File: config.mk
export PLATFORM = ihp-sg13g2
export DESIGN_NAME = srt_div_ctrl_flat
export DESIGN_NICKNAME = d
export VERILOG_FILES = /design/src/rtl/srt_div_ctrl_pkg.sv /design/src/rtl/srt_div_ctrl_if.sv /design/src/rtl/srt_iter_counter.sv /design/src/rtl/srt_div_ctrl.sv /design/src/flat_wrapper.sv
export SDC_FILE = /design/constraint.sdc
export NUM_CORES = 1
export LEC_CHECK = 0
export ABC_CLOCK_PERIOD_IN_PS = 1000
export BUFFER_PORTS_ARGS = -buffer_cell sg13g2_buf_2
export CORE_AREA = 24 24 87 90
export DETAILED_ROUTE_END_ITERATION = 7
export DIE_AREA = 0 0 111 114
export PLACE_DENSITY = 0.67
export SYNTH_ARGS = -nofsm -noshare
export SYNTH_HDL_FRONTEND = slang
export SYNTH_SLANG_ARGS = --single-unit
File: constraint.sdc
create_clock -name clk -period 1 [get_ports clk]
set_input_delay 0.1 -clock clk [delete_from_list [all_inputs] [get_ports clk]]
set_output_delay 0.1 -clock clk [all_outputs]
set_load 0.01 [all_outputs]
File: src/rtl/srt_div_ctrl_pkg.sv
// srt_div_pkg: shared types and constants for the radix-4 SRT divider controller.
//   state_e          controller state encoding
//   DIG_N3..DIG_P3   bit index of each quotient digit (-3..+3) in one-hot digit vectors
//   DIG_ZERO_ONEHOT  one-hot encoding of digit 0, the idle/safe multiple select
//   ITERS_DEFAULT    default quotient digits per division
package srt_div_pkg;

  typedef enum logic [2:0] {
    S_IDLE,
    S_LOAD,
    S_ITER,
    S_CONV,
    S_DONE
  } state_e;

  localparam int DIG_N3 = 0;
  localparam int DIG_N2 = 1;
  localparam int DIG_N1 = 2;
  localparam int DIG_0  = 3;
  localparam int DIG_P1 = 4;
  localparam int DIG_P2 = 5;
  localparam int DIG_P3 = 6;
  localparam int DIG_W  = DIG_P3 - DIG_N3 + 1;

  localparam logic [DIG_W-1:0] DIG_ZERO_ONEHOT = DIG_W'(1 << DIG_0);

  localparam int ITERS_DEFAULT = 27;

  // Exactly one bit set; zero and multi-hot both fail.
  function automatic logic is_onehot(input logic [DIG_W-1:0] v);
    return (v != '0) && ((v & (v - DIG_W'(1))) == '0);
  endfunction

endpackage

File: src/rtl/srt_div_ctrl_if.sv
// srt_div_ctrl_if: handshake / control bundle between the divider controller and its
// environment.
//   slave  : controller view (start, divisor_zero, abort, dig_sel, out_ready in;
//            busy, ld_op, pr_en, qi_en, mul_sel, conv_en, iter_cnt, done, dz_flag, sel_err out)
//   master : environment view (directions mirrored)
interface srt_div_ctrl_if #(
  parameter int CW = 6
);
  logic          start;
  logic          divisor_zero;
  logic          abort;
  logic [6:0]    dig_sel;
  logic          out_ready;

  logic          busy;
  logic          ld_op;
  logic          pr_en;
  logic          qi_en;
  logic [6:0]    mul_sel;
  logic          conv_en;
  logic [CW-1:0] iter_cnt;
  logic          done;
  logic          dz_flag;
  logic          sel_err;

  modport slave (
    input  start, divisor_zero, abort, dig_sel, out_ready,
    output busy, ld_op, pr_en, qi_en, mul_sel, conv_en, iter_cnt, done, dz_flag, sel_err
  );

  modport master (
    output start, divisor_zero, abort, dig_sel, out_ready,
    input  busy, ld_op, pr_en, qi_en, mul_sel, conv_en, iter_cnt, done, dz_flag, sel_err
  );
endinterface

File: src/rtl/srt_iter_counter.sv
// srt_iter_counter: iteration counter for the SRT divider.
//   clk, n_rst : clock, async active-low reset
//   clr        : synchronous clear (wins over en)
//   en         : count up by one
//   cnt        : completed iterations
//   term       : cnt is at ITERS-1, i.e. the current iteration is the last one
module srt_iter_counter #(
  parameter int CW    = 6,
  parameter int ITERS = 27
) (
  input  logic          clk,
  input  logic          n_rst,
  input  logic          clr,
  input  logic          en,
  output logic [CW-1:0] cnt,
  output logic          term
);

  always_ff @(posedge clk or negedge n_rst) begin
    if (!n_rst)   cnt <= '0;
    else if (clr) cnt <= '0;
    else if (en)  cnt <= cnt + CW'(1);
  end

  assign term = (cnt == CW'(ITERS - 1));

endmodule

File: src/rtl/srt_div_ctrl.sv
// srt_div_ctrl: sequencing controller for the radix-4 SRT mantissa divider.
// Runs LOAD -> ITER x ITERS -> CONV -> DONE with a start/done handshake; a zero
// divisor short-cuts LOAD -> DONE. abort returns to IDLE from any busy state.
//   clk, n_rst : clock, async active-low reset
//   bus        : srt_div_ctrl_if.slave (see interface for signal list)
// Control strobes are flops loaded from the next-state value, so they line up
// exactly with the state they decode. mul_sel is the one combinational output:
// the selected digit is forwarded in the same cycle it is produced.
module srt_div_ctrl
  import srt_div_pkg::*;
#(
  parameter int ITERS = ITERS_DEFAULT,
  parameter int CW    = 6
) (
  input  logic          clk,
  input  logic          n_rst,
  srt_div_ctrl_if.slave bus
);

  state_e        state, nxt;
  logic          dz_r, se_r;
  logic          busy_r, ld_r, iter_r, conv_r, done_r;
  logic [CW-1:0] cnt;
  logic          term;
  logic          dig_ok;

  assign dig_ok = is_onehot(bus.dig_sel);

  always_comb begin
    nxt = state;
    unique case (state)
      S_IDLE:  if (bus.start) nxt = S_LOAD;
      S_LOAD:  nxt = bus.divisor_zero ? S_DONE : S_ITER;
      S_ITER:  if (term) nxt = S_CONV;
      S_CONV:  nxt = S_DONE;
      S_DONE:  if (bus.out_ready) nxt = S_IDLE;
      default: nxt = S_IDLE;
    endcase
    // Abort overrides every other transition, including the DONE handshake.
    if (state != S_IDLE && bus.abort) nxt = S_IDLE;
  end

  always_ff @(posedge clk or negedge n_rst) begin
    if (!n_rst) begin
      state  <= S_IDLE;
      busy_r <= 1'b0;
      ld_r   <= 1'b0;
      iter_r <= 1'b0;
      conv_r <= 1'b0;
      done_r <= 1'b0;
      dz_r   <= 1'b0;
      se_r   <= 1'b0;
    end else begin
      state  <= nxt;
      busy_r <= (nxt != S_IDLE);
      ld_r   <= (nxt == S_LOAD);
      iter_r <= (nxt == S_ITER);
      conv_r <= (nxt == S_CONV);
      done_r <= (nxt == S_DONE);
      if (state == S_IDLE && bus.start) begin
        dz_r <= 1'b0;
        se_r <= 1'b0;
      end
      if (state == S_LOAD && bus.divisor_zero && !bus.abort) dz_r <= 1'b1;
      if (state == S_ITER && !dig_ok) se_r <= 1'b1;
    end
  end

  // Counter reads 0 in IDLE and LOAD, counts every ITER cycle and then holds
  // through CONV/DONE so the completed count is visible alongside done.
  srt_iter_counter #(.CW(CW), .ITERS(ITERS)) u_cnt (
    .clk   (clk),
    .n_rst (n_rst),
    .clr   ((nxt == S_IDLE) || (nxt == S_LOAD)),
    .en    (state == S_ITER),
    .cnt   (cnt),
    .term  (term)
  );

  assign bus.busy     = busy_r;
  assign bus.ld_op    = ld_r;
  assign bus.pr_en    = iter_r;
  assign bus.qi_en    = iter_r;
  assign bus.conv_en  = conv_r;
  assign bus.done     = done_r;
  assign bus.iter_cnt = cnt;
  // Flags may be left stale by an abort; masking with busy keeps IDLE clean.
  assign bus.dz_flag  = dz_r & busy_r;
  assign bus.sel_err  = se_r & busy_r;
  // Malformed selections degrade to digit 0 so the multiple mux never sees
  // a multi-hot or empty select.
  assign bus.mul_sel  = (state == S_ITER && dig_ok) ? bus.dig_sel : DIG_ZERO_ONEHOT;

endmodule

File: src/flat_wrapper.sv
// flat-port wrapper written by rule: the top's interface ports become plain ports
module srt_div_ctrl_flat import srt_div_pkg::*;
#(
  parameter int ITERS = ITERS_DEFAULT,
  parameter int CW    = 6
)
  (clk, n_rst, bus_start, bus_divisor_zero, bus_abort, bus_dig_sel, bus_out_ready, bus_busy, bus_ld_op, bus_pr_en, bus_qi_en, bus_mul_sel, bus_conv_en, bus_iter_cnt, bus_done, bus_dz_flag, bus_sel_err);
  srt_div_ctrl_if #(.CW(CW)) bus_i ();
  input  logic clk;
  input  logic n_rst;
  input wire logic [$bits(bus_i.start)-1:0] bus_start;
  input wire logic [$bits(bus_i.divisor_zero)-1:0] bus_divisor_zero;
  input wire logic [$bits(bus_i.abort)-1:0] bus_abort;
  input wire logic [$bits(bus_i.dig_sel)-1:0] bus_dig_sel;
  input wire logic [$bits(bus_i.out_ready)-1:0] bus_out_ready;
  output wire logic [$bits(bus_i.busy)-1:0] bus_busy;
  output wire logic [$bits(bus_i.ld_op)-1:0] bus_ld_op;
  output wire logic [$bits(bus_i.pr_en)-1:0] bus_pr_en;
  output wire logic [$bits(bus_i.qi_en)-1:0] bus_qi_en;
  output wire logic [$bits(bus_i.mul_sel)-1:0] bus_mul_sel;
  output wire logic [$bits(bus_i.conv_en)-1:0] bus_conv_en;
  output wire logic [$bits(bus_i.iter_cnt)-1:0] bus_iter_cnt;
  output wire logic [$bits(bus_i.done)-1:0] bus_done;
  output wire logic [$bits(bus_i.dz_flag)-1:0] bus_dz_flag;
  output wire logic [$bits(bus_i.sel_err)-1:0] bus_sel_err;
  assign bus_i.start = bus_start;
  assign bus_i.divisor_zero = bus_divisor_zero;
  assign bus_i.abort = bus_abort;
  assign bus_i.dig_sel = bus_dig_sel;
  assign bus_i.out_ready = bus_out_ready;
  assign bus_busy = bus_i.busy;
  assign bus_ld_op = bus_i.ld_op;
  assign bus_pr_en = bus_i.pr_en;
  assign bus_qi_en = bus_i.qi_en;
  assign bus_mul_sel = bus_i.mul_sel;
  assign bus_conv_en = bus_i.conv_en;
  assign bus_iter_cnt = bus_i.iter_cnt;
  assign bus_done = bus_i.done;
  assign bus_dz_flag = bus_i.dz_flag;
  assign bus_sel_err = bus_i.sel_err;
  srt_div_ctrl #(.ITERS(ITERS), .CW(CW)) u_core (.clk(clk), .n_rst(n_rst), .bus(bus_i));
endmodule
## After elaboration in Yosys (flattened, before gate mapping)

Cells that the tools add are included.

| cells by class | value |
|---|---|
| reductions and logical operators | 19 |
| bitwise operators | 3 |
| multiplexer cells | 12 |
| add/subtract/negate cells | 2 |
| equality and inequality tests | 9 |

Operators by type and width:

| kind | number |
|---|---|
| 2-to-1 mux 3 bit | 5 |
| one-hot mux 3 bit (5 select lines) | 1 |
| == test 3 x 2 -> 1 bit (second input constant) | 4 |
| 2-to-1 mux 6 bit | 2 |
| bitwise AND 7 bit | 1 |
| logical AND 1 bit | 7 |
| logical NOT 7 bit | 1 |
| 2-to-1 mux 7 bit | 1 |
| nonzero test 7 bit | 1 |
| subtractor 7 x 1 -> 7 bit (second input constant) | 1 |
| adder 6 x 1 -> 6 bit (second input constant) | 1 |
| == test 3 x 1 -> 1 bit (second input constant) | 2 |
| == test 3 bit (second input constant) | 2 |
| == test 6 x 5 -> 1 bit (second input constant) | 1 |
| logical NOT 3 bit | 2 |
| nonzero test 2 bit | 3 |
| nonzero test 3 bit | 2 |
| 2-to-1 mux 1 bit | 3 |
| bitwise AND 1 bit | 2 |
| logical NOT 1 bit | 2 |
| logical OR 1 bit | 1 |

| storage, ports and cells | value |
|---|---|
| logic and storage cells | 54 |
| flip-flop bits (word level) | 16 |

## Longest topological paths before layout

Gate-level depths: netlist of the first run.

| depth | value |
|---|---|
| depth after elaboration | 7 |
| depth in mapped cells | 5 |
| mapped depth without buffers | 5 |

## By module

A second synthesis of the first run with hierarchy kept.

| unflattened totals | value |
|---|---|
| cell total of the unflattened synthesis | 102 |
| area total of the unflattened synthesis | 1567.5 sq um |

By module, submodules not included:

| module | cells an instance | area each (sq um) | times used | sequential area each (sq um) |
|---|---|---|---|---|
| srt_div_ctrl | 75 | 1064.9 | 1 | 440.9 |
| srt_iter_counter | 27 | 502.6 | 1 | 293.9 |

## Least setup slack after synthesis of the first run

No wires, ideal clock.

| timing path | value |
|---|---|
| kind | reg2out |
| start point | register u_core.state[2] |
| end point | output port bus_mul_sel[1] |
| required time | 0.900 ns |
| path buffers | 0 |
| stages on the path, launching flop included | 5 |
| path slack | 0.111 ns |
| arrival | 0.789 ns |
| cell sequence | dfrbpq_1 > or2_1 > nor2_1 > nand4_1 > nor4_1 |

| on the way | value |
|---|---|
| cells in the longest elaborated chain, start to end | 3 |

Ends and longest elaborated chain:

| element | RTL line | source |
|---|---|---|
| start, declared | srt_div_ctrl.sv:20 | `state_e state, nxt;` |
| start signal, assigned | srt_div_ctrl.sv:54 | `state <= nxt;` |
| == test 3 x 2 -> 1 bit | srt_div_ctrl.sv:92 | `assign bus.mul_sel = (state == S_ITER && dig_ok) ? bus.dig_sel : DIG_ZERO_ONEHOT;` |
| logical AND 1 bit | srt_div_ctrl.sv:92 |  |
| 2-to-1 mux 7 bit | srt_div_ctrl.sv:92 |  |
| end, declared | flat_wrapper.sv:20 | `output wire logic [$bits(bus_i.mul_sel)-1:0] bus_mul_sel;` |

No other way between the ends.

## Final worst setup path of the first run

| timing path | value |
|---|---|
| start point | input port bus_dig_sel[1] |
| end point | output port bus_mul_sel[3] |

| on the way | value |
|---|---|
| cells in the longest elaborated chain, start to end | 6 |
| elaborated cells on any way between the ends | 7 |

Ends and longest elaborated chain:

| element | RTL line | source |
|---|---|---|
| start, declared | flat_wrapper.sv:14 | `input wire logic [$bits(bus_i.dig_sel)-1:0] bus_dig_sel;` |
| subtractor 7 x 1 -> 7 bit | srt_div_ctrl_pkg.sv:31 | `return (v != '0) && ((v & (v - DIG_W'(1))) == '0);` |
| bitwise AND 7 bit | srt_div_ctrl_pkg.sv:31 |  |
| logical NOT 7 bit | srt_div_ctrl_pkg.sv:31 |  |
| logical AND 1 bit (*) | srt_div_ctrl_pkg.sv:31 |  |
| logical AND 1 bit (*) | srt_div_ctrl.sv:92 |  |
| 2-to-1 mux 7 bit (*) | srt_div_ctrl.sv:92 |  |

Mark *: on every way between the ends. The rest lies on a longest branch, timed or not.

==> impl_metrics.json, run 1 <==
{
  "drcViolationCount": 0,
  "multi_input_area_um2": 898,
  "power_frac_comb": 0.240,
  "clk_latency_ps": 180,
  "viasPerCell": 5.70,
  "die_area_mm2": 0.0127,
  "ff_latch_area_um2": 740,
  "taps": 0,
  "ir_worst_vdd_uv": 5570,
  "fmax_mhz": 922,
  "io_pins": 34,
  "ys_seq_area_frac": 0.462,
  "fillers": 201,
  "relSlewSlack": 0.919,
  "grt_pass1_vias": 960,
  "cp-end-kind": "output pin",
  "htreeDepth": 2,
  "grt_start_max_net_pins": 9,
  "worstPathMaxFanout": 4,
  "core_area_mm2": 0.00380,
  "placed_area_mm2": 0.00200,
  "p_switching_uw": 345,
  "synth_cell_types": 27,
  "wirelength_mm": 4.07,
  "switching_share": 0.225,
  "antenna_found_initial": 0,
  "slowest_delay_ps": 240,
  "finish.net_count": 183,
  "r2r-start": "u_core.state[0]$_DFF_PN0_",
  "fin_skew_ps": 9.24,
  "crit_slowest_cell": "or4_1",
  "dieHeight_um": 114,
  "clockPowerShare": 0.155,
  "tightest_slew_ps": 203,
  "status": "finished with violations",
  "min_period_over_period": 1.08,
  "slew_viol_final": 0,
  "synth.cell_area_mm2": 0.00159,
  "wl_metal4_um": 94,
  "p_int_mw": 1.19,
  "syn_nets": 116,
  "min_to": "u_core.state[2]$_DFF_PN0_",
  "synth_top_area_cell": "dfrbpq_1",
  "maxCapViolCount": 0,
  "rr_worst_depth": 6,
  "cts_buffer_depth": 2,
  "worst_slack_ps": -84.7,
  "area_growth_pct": 49.7,
  "grt_pass1_wl_mm": 6.16,
  "most-common-layout-cells": "41 x buf_2, 20 x buf_1, 12 x dfrbpq_1",
  "critical_path_class": "primary input to output pin",
  "die_w_um": 111,
  "dr.pass1.iters": 6,
  "rsz0062_at_grt": "yes",
  "drive_gt1_frac": 0.426,
  "setup_viol": 7,
  "power_density_mw_per_mm2": 645,
  "wl_per_cell_um": 24.1,
  "synth_area_leaders": "dfrbpq_1 46%, nor4_1 6.2%, nor2_1 5.5%",
  "wl_metal3_mm": 1.80,
  "period_needed_ps": 1080,
  "pwr-share-seq": 0.604,
  "hold_violations": 0,
  "final_common_cell": "buf_2",
  "cts_tree": "built",
  "postRouteAntennaNets": 0,
  "holdCritPathClass": "primary input to flip-flop",
  "vias": 963,
  "dp_hpwl_mm": 3.06,
  "root_buffer": "buf_2",
  "rr_endpoint": "u_core.u_cnt.cnt[5]$_DFFE_PN0P_",
  "grt_use_total": 0.0463,
  "tns_ps": -414,
  "core.rowCount": 16,
  "syn_inst": 103,
  "io_buffers": 33,
  "start_util": 0.418,
  "hold_path.startpoint": "bus_abort",
  "clk_pin_slew_ps": 50,
  "overflow": 0,
  "diodes": 0,
  "yosys_warnings": 1,
  "synth_top_area_frac": 0.462,
  "violations": "negative setup slack",
  "routabilityCongestion": 0.525,
  "avgSynthCellArea_um2": 15.4,
  "numCtsBuffers": 5,
  "p_leak_nw": 105,
  "clkSinkCount": 15,
  "crit_arrival_ps": 980,
  "drv_fanout": 0,
  "finalInstanceArea_mm2": 0.00238,
  "path_cells": "buf_16, or4_1, nor3_2, a221oi_1, buf_2, or4_1, buf_2",
  "hold_depth": 2,
  "drt-metal2-wl_mm": 2.17,
  "drtIter0Drc": 56,
  "reg2reg_slack_ps": 10,
  "cp-start-kind": "primary input",
  "ys_ff_latch": 15,
  "critPathRequiredTime_ps": 900
}
## repair_timing
| action | CTS | global route |
|---|---|---|
| pin swaps | 5 | 15 |
| setup endpoints to repair | 7 | 18 |
| cloned | 0 | 0 |
| hold buffers | 0 | 0 |
| setup buffers | 9 | 3 |
| resized for setup | 13 | 23 |
## registers in the layout (all words and copies together), names as in the netlist
| signal | count |
|---|---|
| u_core.se_r | 1 |
| u_core.bus.pr_en | 1 |
| u_core.u_cnt.cnt | 6 |
| u_core.dz_r | 1 |
| u_core.bus.busy | 1 |
| u_core.bus.ld_op | 1 |
| u_core.bus.conv_en | 1 |
| u_core.state | 3 |
## metrics by stage
stage               power (mW)  std cells  utilization  hold slack, ps  worst slack [ps]
floorplan                 1.08        103            -             153               111
global placement          1.20        152        0.527             253             -26.0
detailed placement        1.21        152        0.527             258              -106
CTS                       1.49        167        0.587            51.9             -87.1
global route              1.62        169        0.625            50.6              -164
finish                    1.53        169        0.625            72.0             -84.7
## area by class of cell
class	count	area share
Multi-Input combinational cell	78	0.378
Sequential cell	15	0.311
Timing Repair Buffer	63	0.273
Clock buffer	5	0.0191
Inverter	7	0.0168
Clock inverter	1	0.00229
## power by group through the flow
stage | Clock (mW) | Combinational (mW) | Sequential [mW]
final | 0.239 | 0.369 | 0.927
after CTS | 0.248 | 0.319 | 0.927
after global routing | 0.278 | 0.406 | 0.933
after detailed placement | 0 | 0.262 | 0.944
after global placement | 0 | 0.256 | 0.943
after floorplan | 0 | 0.132 | 0.945
## critical path, delay by kind of cell
| kind | cells | cell delay, ps |
|---|---|---|
| AO/OA/AOI/OAI | 1 | 90 |
| AND/OR/NAND/NOR | 3 | 520 |
| buffers and inverters | 3 | 270 |
## layer usage
layer / track usage / part of all wire / up-vias
Metal4: 0.00116 / 0.023 / 0
Metal2: 0.122 / 0.53 / 436
Metal5: 0 / 0 / -
Metal3: 0.0693 / 0.44 / 17
Metal1: - / - / 510
## cell usage after synthesis
cell,n
a21o_1,2
a21oi_1,4
a221oi_1,2
a22oi_1,1
and2_1,3
and3_1,2
buf_1,2
buf_2,1
dfrbpq_1,15
inv_1,7
nand2_1,7
nand2b_1,1
nand3_1,3
nand3b_1,1
nand4_1,3
nor2_1,12
nor2_2,1
nor2b_1,4
nor3_1,6
nor4_1,9
nor4_2,1
o21ai_1,4
or2_1,2
or3_1,1
or4_1,2
xnor2_1,2
xor2_1,5
## how the worst max path moves through the flow
stage | startpoint | end | slack, ps | cells after the start
after floorplan | u_core.state[2]$_DFF_PN0_ | bus_mul_sel[1] | 110 | 4
after global placement | bus_dig_sel[1] | bus_mul_sel[3] | -30 | 6
after detailed placement | bus_dig_sel[1] | bus_mul_sel[3] | -110 | 6
after CTS | u_core.state[2]$_DFF_PN0_ | bus_mul_sel[1] | -90 | 5
after global routing | u_core.state[0]$_DFF_PN0_ | bus_mul_sel[4] | -160 | 6
final | bus_dig_sel[1] | bus_mul_sel[3] | -80 | 7
## cell families (layout without fill, tap and decap cells)
family	Yosys count	count (layout)	synth area share
DFF	15	15	0.462
xor gates and xnor gates	7	7	0.0639
and+or+nand+nor	58	58	0.348
buffers and inverters	10	76	0.0388
AOI/OAI and AO/OA	13	13	0.0867
Note: power is estimated with default switching activity, not from simulation.
==> run 2, diff against run 1 <==
--- a/config.mk
+++ b/config.mk
@@ -5,7 +5,7 @@
 export SDC_FILE = /design/constraint.sdc
 export NUM_CORES = 1
 export LEC_CHECK = 0
-export ABC_CLOCK_PERIOD_IN_PS = 1000
+export ABC_CLOCK_PERIOD_IN_PS = 1120
 export BUFFER_PORTS_ARGS = -buffer_cell sg13g2_buf_2
 export CORE_AREA = 24 24 87 90
 export DETAILED_ROUTE_END_ITERATION = 7
==> constraint.sdc (replaced) <==
create_clock -name clk -period 1.12 [get_ports clk]
set_input_delay 0.112 -clock clk [delete_from_list [all_inputs] [get_ports clk]]
set_output_delay 0.112 -clock clk [all_outputs]
set_load 0.01 [all_outputs]
==> run 2 against run 1 <==
First-iteration DRC count grew 14%. Highest routed layer unchanged. Sequential power shrank 10%. Worst hold slack gained 5.5 ps. Power shrank 17%. Final cell count shrank 13%. Critical endpoint is now bus_mul_sel[1]. Clock skew shrank 0.92 ps. The flow still finishes with violations (negative setup slack). Non-clock buffer count shrank 22. Via count shrank 7.7%. Design area shrank 16%. Flip-flop and latch count is the same. Clock power shrank 13%.
==> impl_metrics.json, run 2 (synthesis gave the netlist of run 1 again) <==
{
  "top_regs": "u_core.u_cnt.cnt: 6 flops, u_core.state: 3 flops",
  "holdCritPathClass": "primary input to flip-flop",
  "die_area_mm2": 0.0127,
  "worstPathMaxFanout": 6,
  "fillers": 240,
  "top_register": "u_core.u_cnt.cnt",
  "area_growth_pct": 25.7,
  "viasPerCell": 6.05,
  "rr_endpoint": "u_core.u_cnt.cnt[5]$_DFFE_PN0P_",
  "fin_skew_ps": 8.32,
  "multi_input_area_um2": 811,
  "most-common-layout-cells": "38 x buf_2, 12 x dfrbpq_1, 11 x nor2_1",
  "slew_viol_final": 0,
  "grt_use_total": 0.0408,
  "crit_slowest_cell": "dfrbpq_2",
  "cts_hold_buf": 0,
  "hold_depth": 2,
  "cp-start-kind": "flip-flop",
  "min_to": "u_core.state[2]$_DFF_PN0_",
  "core_area_mm2": 0.00380,
  "rsz0062_at_grt": "yes",
  "hold_path.startpoint": "bus_abort",
  "io_pins": 34,
  "numCtsBuffers": 5,
  "critical_path_class": "flip-flop to output pin",
  "utilization": 0.525,
  "clk_pin_slew_ps": 50,
  "maxCapViolCount": 0,
  "fmax_mhz": 875,
  "reg2reg_slack_ps": 160,
  "drtIter0Drc": 64,
  "routabilityCongestion": 0.524,
  "htreeDepth": 2,
  "final_common_cell": "buf_2",
  "drv_fanout": 0,
  "die_w_um": 111,
  "dp_hpwl_mm": 2.84,
  "whs_ps": 77.5,
  "violations": "negative setup slack",
  "r2r-start": "u_core.state[2]$_DFF_PN0_",
  "hold_violations": 0,
  "finish.net_count": 161,
  "rr_worst_depth": 5,
  "postRouteAntennaNets": 0,
  "period_needed_ps": 1140,
  "path_cells": "or2_1, nor2_2, nand4_1, nor4_2, buf_2",
  "cts_buffer_depth": 2,
  "taps": 0,
  "slowest_delay_ps": 220,
  "grt_pass1_wl_mm": 5.41,
  "clkSinkCount": 15,
  "grt_pass1_vias": 886,
  "setup_viol": 1,
  "p_leak_nw": 119,
  "wirelength_mm": 3.62,
  "vias": 889,
  "relSlewSlack": 0.870,
  "power_density_mw_per_mm2": 635,
  "largest_reg_flops": 6,
  "tightest_slew_ps": 327,
  "wl_per_cell_um": 24.6,
  "root_buffer": "buf_2",
  "dieHeight_um": 114,
  "critPathRequiredTime_ps": 1010,
  "preCtsSetupSlack_ps": 14.9,
  "ff_latch_area_um2": 740,
  "overflow": 0,
  "startpoint": "u_core.state[2]$_DFF_PN0_",
  "grt_start_max_net_pins": 9,
  "ir_worst_vdd_uv": 2640,
  "drive_gt1_frac": 0.313,
  "start_util": 0.418,
  "worst_slack_ps": -22.6,
  "diodes": 0,
  "drcViolationCount": 0,
  "crit_arrival_ps": 1030,
  "cp-end-kind": "output pin",
  "antenna_found_initial": 0,
  "cts_tree": "built",
  "status": "finished with violations",
  "clk_latency_ps": 180,
  "min_period_over_period": 1.02,
  "dr.pass1.iters": 4,
  "core.rowCount": 16,
  "io_buffers": 33
}
run 2: changes by cell type in the layout (fill, tap and decap cells not counted), moves of 3 or more:
cell | before | now
buf_1 | 20 | 8
nor4_2 | 5 | 2
nor3_1 | 3 | 6
nor2_1 | 5 | 11
buf_8 | 5 | 0
nor4_1 | 5 | 8
buf_2 | 41 | 38
nor3_2 | 3 | 0
nor2_2 | 8 | 2
run 2: timing repair:
item / CTS / global route
setup endpoints to repair: 7 / 5
setup buffers: 1 / 1
gates resized for setup: 2 / 4
hold endpoints to repair: 0 / 0
pin swaps: 1 / 2
run 2: layer usage:
metal,routed length [um],part of all wire,up-vias,GRT usage
Metal1,-,-,463,-
Metal2,1820,0.50,403,0.103
Metal3,1680,0.47,23,0.0654
Metal4,115,0.032,0,0
Metal5,0,0,-,0
run 2: worst max path at each step:
stage	end	slack (ps)	depth (start not counted)
finish	bus_mul_sel[1]	-20	5
global route	bus_mul_sel[1]	-110	5
CTS	bus_mul_sel[2]	10	6
detailed placement	bus_mul_sel[2]	10	6
global placement	bus_mul_sel[3]	50	6
floorplan	bus_mul_sel[1]	220	4
run 2: area by class of cell:
cell class	instances	area share
multi-input combinational	78	0.406
sequential	15	0.371
timing repair buffer	41	0.179
clock buffer	5	0.0227
inverter	7	0.0191
clock inverter	1	0.00272
run 2: stage by stage:
stage | setup TNS (ps) | area (um2) | power [mW] | instances
after global routing | -342 | 2000 | 1.33 | 147
after floorplan | 0 | 1590 | 0.962 | 103
final | -22.6 | 2000 | 1.27 | 147
after detailed placement | 0 | 1910 | 1.06 | 139
after global placement | 0 | 1910 | 1.05 | 139
after CTS | 0 | 1970 | 1.27 | 146
run 2: worst max-delay path: cells and delay by family, from the launching register on:
kind / cells / cell delay (ps)
AND/OR/NAND/NOR: 4 / 520
flip-flops: 1 / 220
buffers and inverters: 1 / 110
run 2: where the power goes:
part | switching [mW] | total [mW] | internal (mW)
logic | 0.129 | 0.226 | 0.0971
clock network | 0.117 | 0.207 | 0.0907
registers | 0.0259 | 0.834 | 0.808
==> run 3, diff against run 2 <==
--- a/config.mk
+++ b/config.mk
@@ -11,6 +11,7 @@
 export DETAILED_ROUTE_END_ITERATION = 7
 export DIE_AREA = 0 0 111 114
 export PLACE_DENSITY = 0.67
+export RECOVER_POWER = 100
 export SYNTH_ARGS = -nofsm -noshare
 export SYNTH_HDL_FRONTEND = slang
 export SYNTH_SLANG_ARGS = --single-unit
==> run 3 against run 2 <==
The run still ends with negative setup slack unresolved. Clock skew about the same. Sequential power hardly changed. Maximum frequency shrank 0.38%. Critical path depth stayed put. Register-to-register slack about the same. Flip-flop and latch count is the same. Critical path type unchanged.
==> impl_metrics.json, run 3 (synthesis gave the netlist of run 1 again) <==
{
  "status": "finished with violations",
  "violations": "negative setup slack",
  "placed_area_mm2": 0.00191,
  "overflow": 0,
  "cts_buffer_depth": 2,
  "setup_viol": 1,
  "period_needed_ps": 1150,
  "routabilityCongestion": 0.524,
  "area_growth_pct": 24.9,
  "tightest_slew_ps": 329,
  "slew_viol_final": 0,
  "vias": 886,
  "start_util": 0.418,
  "drcViolationCount": 0,
  "clkSinkCount": 15,
  "grt_pass1_wl_mm": 5.41,
  "worstPathMaxFanout": 6,
  "clk_latency_ps": 180,
  "top_regs": "u_core.u_cnt.cnt: 6 flops, u_core.state: 3 flops",
  "fmax_mhz": 872,
  "dr.pass1.iters": 4,
  "drv_fanout": 0,
  "viasPerCell": 6.03,
  "clk_pin_slew_ps": 50,
  "die_area_mm2": 0.0127,
  "grt_pass1_vias": 886,
  "finalInstanceArea_mm2": 0.00198,
  "tns_ps": -26.9,
  "drive_gt1_frac": 0.265,
  "largest_reg_flops": 6,
  "crit_arrival_ps": 1030,
  "io_pins": 34,
  "finish.net_count": 161,
  "numCtsBuffers": 5,
  "core_area_mm2": 0.00380,
  "top_register": "u_core.u_cnt.cnt",
  "io_buffers": 33,
  "fin_skew_ps": 8.53,
  "htreeDepth": 2,
  "dieHeight_um": 114,
  "ir_worst_vdd_uv": 2640,
  "cp-end-kind": "output pin",
  "min_period_over_period": 1.02,
  "power_density_mw_per_mm2": 636,
  "holdCritPathClass": "primary input to flip-flop",
  "wl_metal3_mm": 1.66,
  "postRouteAntennaNets": 0,
  "p_leak_nw": 120,
  "wl_metal4_um": 164,
  "wl_per_cell_um": 24.4,
  "critical_path_class": "flip-flop to output pin",
  "final_common_cell": "buf_2",
  "cts_tree": "built",
  "critPathRequiredTime_ps": 1010,
  "drtIter0Drc": 56,
  "core.rowCount": 16,
  "wirelength_mm": 3.59,
  "most-common-layout-cells": "31 x buf_2, 15 x buf_1, 12 x dfrbpq_1",
  "worst_slack_ps": -26.9,
  "hold_violations": 0,
  "diodes": 0,
  "grt_use_total": 0.0408,
  "drt-metal2-wl_mm": 1.76,
  "relSlewSlack": 0.869,
  "dp_hpwl_mm": 2.84,
  "die_w_um": 111,
  "root_buffer": "buf_2",
  "taps": 0,
  "maxCapViolCount": 0,
  "cp-start-kind": "flip-flop",
  "antenna_found_initial": 0,
  "preCtsSetupSlack_ps": 14.9,
  "grt_start_max_net_pins": 9,
  "rsz0062_at_grt": "yes"
}
[run 3: layout make-up]
type                            count  area [um2]
Fill cell                         238        1820
Multi-Input combinational cell     78         811
Sequential cell                    15         740
Timing Repair Buffer               41         345
Clock buffer                        5        45.4
Inverter                            7        38.1
Clock inverter                      1        5.44
[run 3: metal layers]
| metal | GRT usage | part of all wire | vias to the layer above |
|---|---|---|---|
| Metal5 | 0 | 0 | - |
| Metal4 | 0 | 0.046 | 0 |
| Metal3 | 0.0654 | 0.46 | 33 |
| Metal2 | 0.103 | 0.49 | 390 |
| Metal1 | - | - | 463 |
[run 3: metrics by stage]
stage	util	std cells	power [mW]	hold slack, ps
floorplan	-	103	0.962	165
global placement	0.502	139	1.05	263
detailed placement	0.502	139	1.06	265
CTS	0.519	146	1.27	62.7
global route	0.522	147	1.32	65.8
finish	0.522	147	1.26	77.8
[run 3: path summary, 6_finish.rpt]
path | start | slack [ps] | endpoint | cells past startpoint
max | u_core.state[2]$_DFF_PN0_ | -30 | bus_mul_sel[1] | 5
min | bus_abort | 80 | u_core.state[2]$_DFF_PN0_ | 2
max reg2reg | u_core.state[2]$_DFF_PN0_ | 160 | u_core.u_cnt.cnt[5]$_DFFE_PN0P_ | 5
min reg2reg | u_core.se_r$_DFFE_PN0P_ | 310 | u_core.se_r$_DFFE_PN0P_ | 2
max in group asynchronous | n_rst | 560 | u_core.bus.pr_en$_DFF_PN0_ | 2
min in group asynchronous | n_rst | 280 | u_core.state[0]$_DFF_PN0_ | 1
[run 3: critical path, stage by stage, from the launching register on]
cell and delay (ps):
dfrbpq_2 220, or2_1 130, nor2_2 70, nand4_1 160, nor4_2 170, buf_2 110
[run 3: power breakdown]
part,switching [mW],internal (mW)
clock,0.117,0.0907
sequential,0.0252,0.808
combinational,0.129,0.0918
total,0.271,0.991
[run 3: what timing repair did]
action	in CTS	in global routing
setup buffers	1	1
gates resized for setup	2	4
pin swaps	1	2
endpoints found under the setup margin	7	5
hold buffers	0	0
